$ cat src/rtl/operand_loader_pkg.sv
// Shared types and constants for the operand loader: FSM phase encoding
// and the default debounce interval (5 ms at 50 MHz).
package operand_loader_pkg;

  localparam int DEFAULT_DEBOUNCE_CYCLES = 250000;

  // Phase values double as the indicator LED encoding; 2'd3 is unused/illegal.
  typedef enum logic [1:0] {
    WAIT_A = 2'd0,
    WAIT_B = 2'd1,
    SHOW   = 2'd2
  } phase_t;

endpackage

$ cat src/rtl/operand_loader_debouncer.sv
// Button conditioner: synchronizer chain, consecutive-cycle debounce
// counter with an accepted stable level, and a one-cycle pulse on each
// rising edge of the stable level.
module operand_loader_debouncer
  import operand_loader_pkg::*;
#(
  parameter int DEBOUNCE_CYCLES = DEFAULT_DEBOUNCE_CYCLES,
  parameter int SYNC_STAGES     = 2
) (
  input  logic clk,
  input  logic rst_n,
  input  logic raw,
  output logic pulse
);

  localparam int CNT_W = $clog2(DEBOUNCE_CYCLES) + 1;
  localparam logic [CNT_W-1:0] CNT_LAST = CNT_W'(DEBOUNCE_CYCLES - 1);

  logic [SYNC_STAGES-1:0] sync;
  logic                   synced;
  logic                   stable;
  logic                   stable_d;
  logic [CNT_W-1:0]       count;

  assign synced = sync[SYNC_STAGES-1];

  // Bring the asynchronous button into the clock domain.
  always_ff @(posedge clk or negedge rst_n) begin
    if (!rst_n) begin
      sync <= '0;
    end else begin
      sync[0] <= raw;
      for (int i = 1; i < SYNC_STAGES; i++) sync[i] <= sync[i-1];
    end
  end

  // Accept a new level only after it differs from the stable one for
  // DEBOUNCE_CYCLES consecutive cycles; any return to the stable level restarts the count.
  always_ff @(posedge clk or negedge rst_n) begin
    if (!rst_n) begin
      stable <= 1'b0;
      count  <= '0;
    end else if (synced == stable) begin
      count <= '0;
    end else if (count == CNT_LAST) begin
      stable <= ~stable;
      count  <= '0;
    end else begin
      count <= count + CNT_W'(1);
    end
  end

  // Registered single-cycle pulse on a rising stable level only.
  always_ff @(posedge clk or negedge rst_n) begin
    if (!rst_n) begin
      stable_d <= 1'b0;
      pulse    <= 1'b0;
    end else begin
      stable_d <= stable;
      pulse    <= stable & ~stable_d;
    end
  end

endmodule

$ cat src/rtl/operand_loader.sv
// Two-operand entry from switches: a load button captures A then B, a
// clear button restarts entry. Outputs feed the adder/BCD display stage.
module operand_loader
  import operand_loader_pkg::*;
#(
  parameter int DEBOUNCE_CYCLES = DEFAULT_DEBOUNCE_CYCLES,
  parameter int SYNC_STAGES     = 2
) (
  input  logic       clk,
  input  logic       rst_n,
  input  logic [3:0] sw,
  input  logic       btn_load,
  input  logic       btn_clear,
  output logic [3:0] A,
  output logic [3:0] B,
  output logic       operands_valid,
  output logic [1:0] phase
);

  logic [3:0] sw_sync [SYNC_STAGES];
  logic [3:0] sw_synced;
  logic       load_p;
  logic       clear_p;
  phase_t     state;

  assign sw_synced = sw_sync[SYNC_STAGES-1];
  assign phase     = state;

  // Synchronize the operand switches with the same depth as the buttons.
  always_ff @(posedge clk or negedge rst_n) begin
    if (!rst_n) begin
      for (int i = 0; i < SYNC_STAGES; i++) sw_sync[i] <= '0;
    end else begin
      sw_sync[0] <= sw;
      for (int i = 1; i < SYNC_STAGES; i++) sw_sync[i] <= sw_sync[i-1];
    end
  end

  operand_loader_debouncer #(
    .DEBOUNCE_CYCLES(DEBOUNCE_CYCLES),
    .SYNC_STAGES    (SYNC_STAGES)
  ) u_load_debouncer (
    .clk  (clk),
    .rst_n(rst_n),
    .raw  (btn_load),
    .pulse(load_p)
  );

  operand_loader_debouncer #(
    .DEBOUNCE_CYCLES(DEBOUNCE_CYCLES),
    .SYNC_STAGES    (SYNC_STAGES)
  ) u_clear_debouncer (
    .clk  (clk),
    .rst_n(rst_n),
    .raw  (btn_clear),
    .pulse(clear_p)
  );

  // Entry FSM; clear wins over load, and a load in SHOW starts a new entry.
  always_ff @(posedge clk or negedge rst_n) begin
    if (!rst_n) begin
      A              <= '0;
      B              <= '0;
      operands_valid <= 1'b0;
      state          <= WAIT_A;
    end else if (clear_p) begin
      A              <= '0;
      B              <= '0;
      operands_valid <= 1'b0;
      state          <= WAIT_A;
    end else begin
      case (state)
        WAIT_A: begin
          if (load_p) begin
            A     <= sw_synced;
            state <= WAIT_B;
          end
        end
        WAIT_B: begin
          if (load_p) begin
            B              <= sw_synced;
            operands_valid <= 1'b1;
            state          <= SHOW;
          end
        end
        SHOW: begin
          if (load_p) begin
            A              <= sw_synced;
            operands_valid <= 1'b0;
            state          <= WAIT_B;
          end
        end
        default: begin
          A              <= '0;
          B              <= '0;
          operands_valid <= 1'b0;
          state          <= WAIT_A;
        end
      endcase
    end
  end

endmodule
$ cat config.mk
export PLATFORM = asap7
export DESIGN_NAME = operand_loader
export DESIGN_NICKNAME = d
export VERILOG_FILES = /design/src/rtl/operand_loader_pkg.sv /design/src/rtl/operand_loader_debouncer.sv /design/src/rtl/operand_loader.sv
export SDC_FILE = /design/constraint.sdc
export NUM_CORES = 1
export LEC_CHECK = 0
export BUFFER_PORTS_ARGS = -buffer_cell BUFx2_ASAP7_75t_R
export CORE_MARGIN = 1.5
export CORE_UTILIZATION = 50
export CORNER = BC
export CTS_BUF_LIST = BUFx4_ASAP7_75t_R BUFx8_ASAP7_75t_R
export DETAILED_ROUTE_END_ITERATION = 6
export PLACE_DENSITY = 0.72
export SETUP_SLACK_MARGIN = 20.0
export SYNTH_ARGS = -nofsm -noshare
export SYNTH_HDL_FRONTEND = slang
export SYNTH_SLANG_ARGS = --single-unit
export TNS_END_PERCENT = 100
$ cat constraint.sdc
# times in ps, capacitances in fF
create_clock -name clk -period 236 [get_ports clk]
set_clock_uncertainty 15 [all_clocks]
set_input_delay 47.2 -clock clk [delete_from_list [all_inputs] [get_ports clk]]
set_output_delay 47.2 -clock clk [all_outputs]
set_load 3 [all_outputs]
---- After elaboration in Yosys (flattened, before gate mapping) ----
Cells that the tools add are included.
Widths: inputs -> output; s select.
operators by class
  reduce and logical (&&, ||, !) cells .... 8
  add/sub/neg operators ................... 2
  multiplexer cells ....................... 17
  bitwise logic cells ..................... 8
  equality and inequality tests ........... 12
operators by type and width
  cell                   count
  $mux 19                4
  $add 19x1->19 const B  2
  $eq 19x18->1 const B   2
  $pmux 4 s2             2
  $mux 4                 3
  $reduce_and 2->1       5
  $ne 3x1->1 const B     3
  $mux 2                 3
  $ne 2x1->1 const B     3
  $not 1->1              6
  $pmux 2 s2             1
  $mux 1                 3
  $pmux 1 s3             1
  $reduce_and 3->1       1
  $and 1x1->1            2
  $eq 1x1->1             2
  $eq 2x1->1 const B     1
  $eq 2x2->1 const B     1
  $logic_not 2->1        1
  $reduce_or 2->1        1
storage, ports and cells
  register bits after elaboration ......... 67
  output and inout port bits .............. 11
  logic and storage cells ................. 63

---- Logic depth before layout (Yosys ltp) ----
Gate-level depths: netlist of run 1.
  word-level depth ........................ 4
  gate-level depth with buffers ........... 5

---- Cells and area by module ----
From an unflattened synthesis of run 1, not the netlist that was laid out.
second synthesis, totals
  cell total of the unflattened synthesis .. 286
  area, all modules ....................... 46.262 um^2
modules (own cells, without submodules)
  module                    cells an instance  seq. area each (um^2)  area each (um^2)  instances
  operand_loader_debouncer  104                9.098                  17.102            2
  operand_loader            78                 7.203                  12.058            1

---- Worst setup path before layout of run 1 ----
No wires, ideal clock.
  path kind ............................... register to register
  start point ............................. register u_load_debouncer.count[1]
  end point ............................... register u_load_debouncer.count[10]
  stages on the path, launching flop included .. 5
  library setup time ...................... 14.6 ps
  clock period less this slack ............ 208.9 ps
  arrival time ............................ 179.2 ps
  path slack .............................. 27.1 ps
  cell sequence ........................... DFFASRHQNx1 -> OR5x2 -> OR4x2 -> XOR2x2 -> AND2x2
between the ends
  cells in the longest elaborated chain, start to end .. 3
  elaborated cells between the ends (all ways) .. 4
RTL lines
  element                                               RTL line                                                        text
  from (decl)                                           operand_loader_debouncer.sv:23                                  logic [CNT_W-1:0] count;
  from (signal assigned)                                operand_loader_debouncer.sv:49                                  count <= count + CNT_W'(1);
  $add 19x1->19 / $eq 19x18->1 (equally long branches)  operand_loader_debouncer.sv:49, operand_loader_debouncer.sv:45
  $mux 19 *                                             operand_loader_debouncer.sv:45                                  end else if (count == CNT_LAST) begin
  $mux 19 *                                             operand_loader_debouncer.sv:43                                  end else if (synced == stable) begin
Every way passes the cells marked *; elsewhere a longest branch is shown, timed or not.
A chain may end at the register's enable or synchronous reset.

---- Final worst setup path of run 1 ----
  start point ............................. register u_load_debouncer.count[3]
  end point ............................... register u_load_debouncer.count[14]
The elaborated chain is that of the path after synthesis.

==> results of run 1 <==
cells in the mapped netlist:
cell type	number	area (um2)
AND3x1	23	2.01
OR3x4	1	0.131
OR4x1	13	1.33
TIEHIx1	1	0.0437
AND2x2	20	1.75
OR3x1	19	1.66
OAI21x1	16	1.87
OAI22x1	7	1.02
XNOR2x2	2	0.321
AO31x2	2	0.467
NOR2x1	5	0.437
OR2x2	7	0.612
BUFx2	7	0.510
INVx1	33	1.44
AO22x1	1	0.131
NAND2x1	18	1.57
AND5x1	1	0.117
OR5x1	4	0.467
AO21x1	4	0.350
OA211x2	4	0.467
XOR2x2	6	0.962
AOI21x1	5	0.583
NOR3x1	2	0.321
OA21x2	8	0.816
DFFASRHQNx1	67	25.4
OR4x2	1	0.117
OR5x2	1	0.131
OR2x4	1	0.117
AOI211x1	1	0.175
area by class of cell:
class	instances	area, um2	area share, %
clock buffer	9	0.919	1.67
clock inverter	7	0.816	1.48
inverter	33	1.44	2.62
multi-input combinational	172	18.0	32.6
sequential	67	25.4	46.1
tap	68	1.98	3.60
tie	67	2.93	5.32
timing repair buffer	45	3.60	6.54
placed cells by master, fill, tap and decap left out, drive strengths merged:
master      n
AO21        4
OR2         8
OAI21      16
BUF        54
XNOR2       2
CKINVDC     1
AND3       23
TIEHI      67
AND2       20
AO22        1
NOR3        2
NAND2      18
OAI22       7
AOI21       5
DFFASRHQN  67
AOI211      1
OA21        8
XOR2        6
NOR2        5
AND5        1
INV        39
OA211       4
OR5         5
OR4        14
AO31        2
OR3        20
worst max path at each step:
stage,endpoint,slack [ps],cells past startpoint
floorplan,u_load_debouncer.count[10],27,4
global placement,u_clear_debouncer.count[15],23,4
detailed placement,u_clear_debouncer.count[15],21,4
CTS,u_clear_debouncer.count[16],22,4
global route,u_load_debouncer.count[14],20,4
finish,u_load_debouncer.count[14],24,4
where the power goes:
part           internal (mW)  leakage [nW]  total [mW]  switching [mW]
Sequential             0.261          6.94       0.266         0.00480
Combinational         0.0196          16.2      0.0513          0.0316
Clock                  0.110          1.14       0.282           0.172
cells by family (layout without fill, tap and decap cells):
| group | count (synthesis) | after routing | share of synthesized area, % |
|---|---|---|---|
| other | 1 | 67 | 0.0965 |
| AOI/OAI and AO/OA | 48 | 48 | 13.0 |
| DFF | 67 | 67 | 56.0 |
| xor gates and xnor gates | 8 | 8 | 2.83 |
| and+or+nand+nor | 116 | 116 | 23.8 |
| buffers and inverters | 40 | 94 | 4.31 |
metal layers:
metal	GRT usage, %	share of wire (%)
M6	0	0
M4	1.94	6.7
M2	14.0	41
M5	1.73	2.1
M7	0	0
M3	12.3	50
state kept, by name (all words and copies together), names as in the netlist:
signal,cells
A,4
B,4
operands_valid,1
phase,2
sw_sync,4
sw_synced,4
u_clear_debouncer.count,19
u_clear_debouncer.pulse,1
u_clear_debouncer.stable,1
u_clear_debouncer.stable_d,1
u_clear_debouncer.sync,2
u_load_debouncer.count,19
u_load_debouncer.pulse,1
u_load_debouncer.stable,1
u_load_debouncer.stable_d,1
u_load_debouncer.sync,2
stage by stage:
step | total power, mW | worst slack, ps | instances | hold slack (ps)
after floorplan | 0.300 | 27.1 | 346 | 15.3
after global placement | 0.318 | 23.4 | 435 | 16.0
after detailed placement | 0.318 | 21.0 | 435 | 16.2
after CTS | 0.602 | 22.3 | 465 | 4.73
after global routing | 0.620 | 20.0 | 468 | 3.06
final | 0.599 | 24.5 | 468 | 5.76
what timing repair did:
action	in CTS	in global routing
gates resized for setup	1	1
setup buffers	1	3
hold buffers	13	0
endpoints found under the hold margin	22	0
pin swaps	0	0
setup endpoints to repair	4	4
worst max-delay path: cells and delay by family, from the launching register on:
kind	cells	cell delay [ps]
DFF	1	48
AOI/OAI and AO/OA	2	59
and+or+nand+nor	2	83
==> out/metrics.csv, run 1 <==
stage,metric,value,unit
floorplan,chipHeight,12.5,um
cts,clkTransAtPathRegs,19,ps
drt,wl,727,um
cts,cts_sinks,67,
floorplan,die_w,12.5,um
placement,placed_cell_area,52.0,um2
drt,initialDrtViolationCount,91,
synthesis,synth_cells,280,
drt,routed-via-count,2920,
power_and_ir_drop,power.density,10900,nW/um2
power_and_ir_drop,power.leakage,24.3,nW
floorplan,die-area,157,um2
setup_path,critical_path_class,reg2reg,
setup_path,crit_arrival,239,ps
floorplan,io_pins,19,
worst_hold_path,whs_path_depth,3,
final_layout,fill_cells,467,
setup_path,rr_endpoint,u_load_debouncer.count[14],
drt,post-route-drc-count,0,
cts,cts_buffers,9,
drt,m4RoutedLength,49,um
setup_path,startpoint,u_load_debouncer.count[3],
cts,htreeDepth,3,
cts,clockBufferDepth,2,
timing,post-route-period-util,89.6,%
setup_path,worstPathCellList,"OR5x2, OR4x1, OA21x2, OA211x2",
floorplan,coreArea,87.2,um2
floorplan,rows,34,
worst_hold_path,holdPathEnd,sw_sync[6],
drt,wl_m3,367,um
timing,max_freq,4730,MHz
cts,insertion_delay,47,ps
synthesis,ys_ff_latch,67,
final_layout,design_area,55.1,um2
setup_path,reg2reg_slack,24,ps
synthesis,synth_area,45.3,um2
setup_path,crit_path_start_kind,register,
setup_path,reg2reg_depth,4,
synthesis,synthDistinctLibCells,29,
grt,overflow,0,
timing,rsz0062_at_grt,no,
grt,first_global_vias,2780,
setup_path,path_max_fanout,8,
placement,io_buffers,18,
placement,place_hpwl,537,um
cts,cts_tree,built,
power_and_ir_drop,max-vdd-ir-drop,3.42,mV
final_layout,utilization,63.1,%
final_layout,drive_gt1_share,29.0,%
floorplan,initial_core_util,52.0,%
timing,setup-violations-final,0,
run,maxCapViolations,0,
synthesis,ys_seq_area_share,56.0,%
timing,finalSetupTns,0,ps
setup_path,crit_path_top_delay_cell,OR5x2,
timing,hold_viol,0,
drt,vias_per_cell,6.24,
grt,grt_pass1_wl,1250,um
timing,worst_pin_slew,94.8,ps
status,status,finished clean,
grt,track_usage,6.11,%
timing,fin_crit,212,ps
synthesis,ys_warn_count,1,
final_layout,final_nets,403,
timing,slew-limit-headroom,70.4,%
drt,firstDrtPassIters,2,
setup_path,r2r_start,u_load_debouncer.count[3],
final_layout,synthToLayoutAreaGrowth,21.5,%
drt,post_drt_wl_per_cell,1.55,um
drt,ant_nets,0,
setup_path,required,263,ps
synthesis,avgSynthCellArea,0.162,um2
placement,gp_congestion,0.539,
cts,cts-root-buf,BUFx4,
worst_hold_path,hp-start,sw[2],
setup_path,cp_slowest_stage_delay,48,ps
worst_hold_path,hp-class,in2reg,
drt,wl_m2,295,um
setup_path,critPathCaptureType,register,
timing,drv_slew,0,
grt,grt_start_max_net_pins,28,
final_layout,diodes,0,
(Power assumes the default switching activity.)
==> inputs of run 2 (changes only) <==
CORE_UTILIZATION = 62   (was 50)
PLACE_DENSITY = 0.86   (was 0.72)
==> out/metrics.csv, run 2 (synthesized netlist as in run 1, its figures left out) <==
stage,metric,value,unit,change
status,status,finished clean,,
setup_path,crit_arrival,240,ps,+2 ps
timing,setup-violations-final,0,,unchanged
cts,cts_tree,built,,
timing,finalSetupTns,0,ps,unchanged
cts,clkTransAtPathRegs,18,ps,about the same
run,maxCapViolations,0,,unchanged
setup_path,required,263,ps,about the same
drt,wl,721,um,-0.83%
final_layout,design_area,54.2,um2,-1.6%
setup_path,cp_slowest_stage_delay,50,ps,+2 ps
timing,fin_crit,213,ps,+1.65 ps
floorplan,die-area,133,um2,-15%
floorplan,io_pins,19,,unchanged
placement,place_hpwl,522,um,-2.8%
timing,max_freq,4690,MHz,-0.78%
setup_path,crit_path_start_kind,register,,
cts,htreeDepth,3,,unchanged
timing,worst_pin_slew,87.9,ps,-6.95 ps
final_layout,reg_top3,"u_clear_debouncer.count x19, u_load_debouncer.count x19",,
placement,place_ws,23.6,ps,+2.53 ps
cts,cts_sinks,67,,unchanged
cts,insertion_delay,47,ps,about the same
drt,ant_nets,0,,unchanged
power_and_ir_drop,power.leakage,23.5,nW,-2.9%
floorplan,coreArea,71.4,um2,-18%
final_layout,final_nets,398,,-1.2%
timing,rsz0062_at_grt,no,,
floorplan,rows,31,,-8.8%
setup_path,critPathCaptureType,register,,
grt,overflow,0,,unchanged
floorplan,chipHeight,11.6,um,-7.8%
drt,post_drt_wl_per_cell,1.58,um,+1.6%
setup_path,critical_path_class,reg2reg,,
floorplan,initial_core_util,63.5,%,+12 points
final_layout,utilization,75.9,%,+13 points
cts,cts_buffers,9,,unchanged
worst_hold_path,hp-class,in2async,,
grt,track_usage,6.91,%,+0.81 points
placement,io_buffers,18,,unchanged
grt,grt_pass1_wl,1240,um,-0.48%
final_layout,drive_gt1_share,27.8,%,-1.2 points
setup_path,path_max_fanout,8,,unchanged
final_layout,diodes,0,,unchanged
floorplan,die_w,11.6,um,-7.8%
placement,gp_congestion,0.551,,+2.1%
timing,slew-limit-headroom,72.5,%,+2.2 points
power_and_ir_drop,power,0.599,mW,about the same
final_layout,synthToLayoutAreaGrowth,19.5,%,
setup_path,worstPathCellList,"OR5x2, OR4x1, OA21x2, OA211x2",,
setup_path,crit_path_top_delay_cell,DFFASRHQNx1,,
drt,initialDrtViolationCount,77,,-15%
cts,clockBufferDepth,2,,unchanged
final_layout,fill_cells,350,,-25%
drt,post-route-drc-count,0,,unchanged
drt,routed-via-count,2972,,+1.8%
timing,post-route-period-util,90.3,%,+0.70 points
timing,hold_viol,0,,unchanged
placement,placed_cell_area,51.5,um2,-0.95%
cts,cts-root-buf,BUFx4,,
power_and_ir_drop,power.density,11100,nW/um2,+1.6%
final_layout,final_cell_mix,"DFFASRHQNx1, TIEHIx1, INVx1",,
timing,drv_slew,0,,unchanged
timing,layout_setup_ws,22.8,ps,-1.65 ps
drt,vias_per_cell,6.50,,+4.2%
grt,first_global_vias,2782,,+0.072%
drt,firstDrtPassIters,3,,+1
power_and_ir_drop,max-vdd-ir-drop,3.34,mV,-2.3%
grt,grt_start_max_net_pins,53,,+89%
## run 2: cell type report
| class | count | area (um2) | area share, % |
|---|---|---|---|
| Sequential cell | 67 | 25.4 | 46.9 |
| Timing Repair Buffer | 40 | 3.11 | 5.73 |
| Clock inverter | 7 | 0.627 | 1.16 |
| Tap cell | 62 | 1.81 | 3.34 |
| Inverter | 33 | 1.44 | 2.66 |
| Tie cell | 67 | 2.93 | 5.41 |
| Clock buffer | 9 | 0.919 | 1.70 |
| Multi-Input combinational cell | 172 | 17.9 | 33.1 |
## run 2: metal layers
metal,global-route usage (%),vias up,wire length [um]
M3,14.4,168,378
M5,1.95,0,13
M7,0,-,0
M6,0,0,0
M4,1.83,15,70
M2,15.5,1680,259
M1,-,1109,-
## run 2: power breakdown
part / switching, mW / leakage, nW / internal (mW)
clock network: 0.174 / 1.16 / 0.111
registers: 0.00564 / 6.94 / 0.261
logic: 0.0304 / 15.4 / 0.0174
## run 2: through the flow
stage               instances  hold WS [ps]
floorplan                 346          15.3
global placement          426          16.1
detailed placement        426          16.1
CTS                       455          2.04
global route              457         0.605
finish                    457          1.40
## run 2: worst paths after layout
kind | startpoint | endpoint | slack, ps | cells after the start
worst max register to register | u_load_debouncer.count[3] | u_load_debouncer.count[13] | 23 | 4
worst min register to register | sw_sync[5] | sw_synced[1] | 14 | 1
worst max-delay path | u_load_debouncer.count[3] | u_load_debouncer.count[13] | 23 | 4
max in group asynchronous | rst_n | A[2] | 142 | 3
min in group clk | sw[0] | sw_sync[4] | 6 | 3
worst min-delay path | rst_n | u_clear_debouncer.count[2] | 1 | 2
## run 2: worst max-delay path: cells and delay by family (launching register included)
kind               cells  cell delay, ps
and+or+nand+nor        2              84
AOI/OAI and AO/OA      2              58
DFF                    1              50
## run 2: what timing repair did
| action | in CTS | in global routing |
|---|---|---|
| resized for setup | 0 | 1 |
| setup buffers | 0 | 2 |
| hold buffers | 13 | 0 |
| setup endpoints to repair | 0 | 6 |
| hold endpoints to repair | 21 | 0 |
==> inputs of run 3 (changes only) <==
PLACE_DENSITY = 0.92   (was 0.86)
==> out/metrics.csv, run 3 (synthesized netlist as in run 1, its figures left out) <==
stage,metric,value,unit,change
timing,max_freq,4740,MHz,+1.1%
floorplan,rows,31,,unchanged
timing,worst_pin_slew,113,ps,+24.8 ps
placement,io_buffers,18,,unchanged
final_layout,diodes,0,,unchanged
setup_path,rr_endpoint,u_clear_debouncer.count[16],,
setup_path,cp_common_cell,OR4x1,,
floorplan,coreArea,71.4,um2,unchanged
grt,first_global_vias,2761,,-0.75%
setup_path,required,264,ps,about the same
floorplan,io_pins,19,,unchanged
floorplan,chipHeight,11.6,um,unchanged
drt,initialDrtViolationCount,104,,+35%
drt,firstDrtPassIters,3,,unchanged
power_and_ir_drop,power.leakage,23.9,nW,+1.5%
timing,setup-violations-final,0,,unchanged
drt,wl,711,um,-1.4%
final_layout,final_cell_mix,"DFFASRHQNx1, TIEHIx1, INVx1",,
floorplan,die_w,11.6,um,unchanged
drt,post_drt_wl_per_cell,1.55,um,-1.8%
timing,post-route-period-util,89.3,%,-0.99 points
setup_path,crit_path_top_delay_cell,DFFASRHQNx1,,
timing,fin_crit,211,ps,-2.33 ps
power_and_ir_drop,power.density,11300,nW/um2,+2.6%
drt,ant_nets,0,,unchanged
status,status,finished clean,,
grt,grt_start_max_net_pins,68,,+28%
timing,rsz0062_at_grt,no,,
final_layout,reg_top3,"u_clear_debouncer.count x19, u_load_debouncer.count x19",,
setup_path,crit_arrival,239,ps,-2 ps
placement,gp_congestion,0.550,,-0.22%
setup_path,crit_buf_inv,0,,unchanged
worst_hold_path,hp-class,in2reg,,
grt,track_usage,6.79,%,-0.12 points
drt,post-route-drc-count,0,,unchanged
worst_hold_path,hp-start,sw[3],,
final_layout,final_nets,400,,+0.50%
final_layout,drive_gt1_share,28.2,%,+0.36 points
power_and_ir_drop,max-vdd-ir-drop,3.16,mV,-5.4%
setup_path,crit_family,simple AND/OR/NAND/NOR gates,,
drt,vias_per_cell,6.42,,-1.3%
final_layout,utilization,76.3,%,+0.41 points
setup_path,reg2reg_slack,25,ps,+2 ps
timing,holdWs,7.36,ps,+5.96 ps
cts,insertion_delay,46,ps,about the same
setup_path,r2r_start,u_clear_debouncer.count[2],,
floorplan,initial_core_util,63.5,%,unchanged
worst_hold_path,whs_path_depth,3,,
setup_path,worstPathCellList,"OR4x1, OR4x1, OA21x2, OA211x2",,
cts,cts_sinks,67,,unchanged
grt,overflow,0,,unchanged
final_layout,instances_no_fill,459,,+0.44%
setup_path,critical_path_class,reg2reg,,
floorplan,die-area,133,um2,unchanged
timing,drv_slew,0,,unchanged
setup_path,cp_slowest_stage_delay,51,ps,+2 ps
cts,cts_buffers,9,,unchanged
cts,cts-root-buf,BUFx4,,
final_layout,synthToLayoutAreaGrowth,20.2,%,
power_and_ir_drop,power,0.618,mW,+3.2%
run,maxCapViolations,0,,unchanged
timing,slew-limit-headroom,64.8,%,-7.7 points
setup_path,path_max_fanout,7,,-1
timing,finalSetupTns,0,ps,unchanged
placement,place_hpwl,506,um,-2.9%
setup_path,critPathCaptureType,register,,
setup_path,reg2reg_depth,4,,unchanged
timing,hold_viol,0,,unchanged
drt,routed-via-count,2946,,-0.87%
final_layout,fill_cells,335,,-4.3%
cts,clockBufferDepth,2,,unchanged
cts,clkTransAtPathRegs,17,ps,about the same
cts,cts_tree,built,,
cts,htreeDepth,3,,unchanged
setup_path,crit_path_start_kind,register,,
worst_hold_path,holdPathEnd,sw_sync[7],,
grt,grt_pass1_wl,1230,um,-0.81%
placement,placedCellCount,426,,unchanged
## run 3: cell types whose count changed in the layout (fill, tap and decap cells not counted), sizes merged
cell	change
BUF	+5
INV	-3
## run 3: per-layer routing
metal  global-route usage (%)  vias to the layer above  wire [um]
M6                          0                        0          0
M3                       14.2                      164        374
M5                       2.10                        0         20
M7                          0                        -          0
M2                       15.2                     1653        250
M1                          -                     1113          -
M4                       1.65                       16         67
## run 3: how the worst max path moves through the flow
stage | start | endpoint | slack, ps | cells past startpoint
detailed placement | u_clear_debouncer.count[0] | u_clear_debouncer.count[10] | 15 | 5
global placement | u_clear_debouncer.count[0] | u_clear_debouncer.count[10] | 20 | 5
CTS | u_clear_debouncer.count[2] | u_clear_debouncer.count[16] | 24 | 4
global route | u_clear_debouncer.count[2] | u_clear_debouncer.count[16] | 20 | 4
finish | u_clear_debouncer.count[2] | u_clear_debouncer.count[16] | 25 | 4
floorplan | u_load_debouncer.count[1] | u_load_debouncer.count[10] | 27 | 4
## run 3: worst min-delay path: cells and delay by family
kind | cells | cell delay, ps
buffers and inverters | 3 | 34
## run 3: power by group
part           total (mW)  switching (mW)  internal (mW)
clock               0.302           0.155          0.147
combinational      0.0500          0.0312         0.0187
sequential          0.266         0.00491          0.261
## run 3: per-stage QoR
stage / setup WS [ps] / instance area [um2]
floorplan: 27.1 / 48.2
global placement: 20.2 / 51.5
detailed placement: 14.7 / 51.5
CTS: 23.7 / 54.2
global route: 20.1 / 54.5
finish: 25.2 / 54.5
## run 3: layout make-up
class | count | area [um2] | area share [%]
inverters | 33 | 1.44 | 2.65
clock inverters | 4 | 0.292 | 0.535
tie cells | 67 | 2.93 | 5.38
clock buffers | 12 | 1.37 | 2.52
well taps | 62 | 1.81 | 3.32
repair buffers | 42 | 3.28 | 6.02
flip-flops and latches | 67 | 25.4 | 46.6
multi-input cells | 172 | 17.9 | 32.9
## run 3: what timing repair did
action | 4_1_cts | 5_1_grt
setup buffers | 2 | 2
resized for setup | 1 | 0
hold buffers | 12 | 1
endpoints found under the setup margin | 9 | 3
endpoints found under the hold margin | 6 | 8
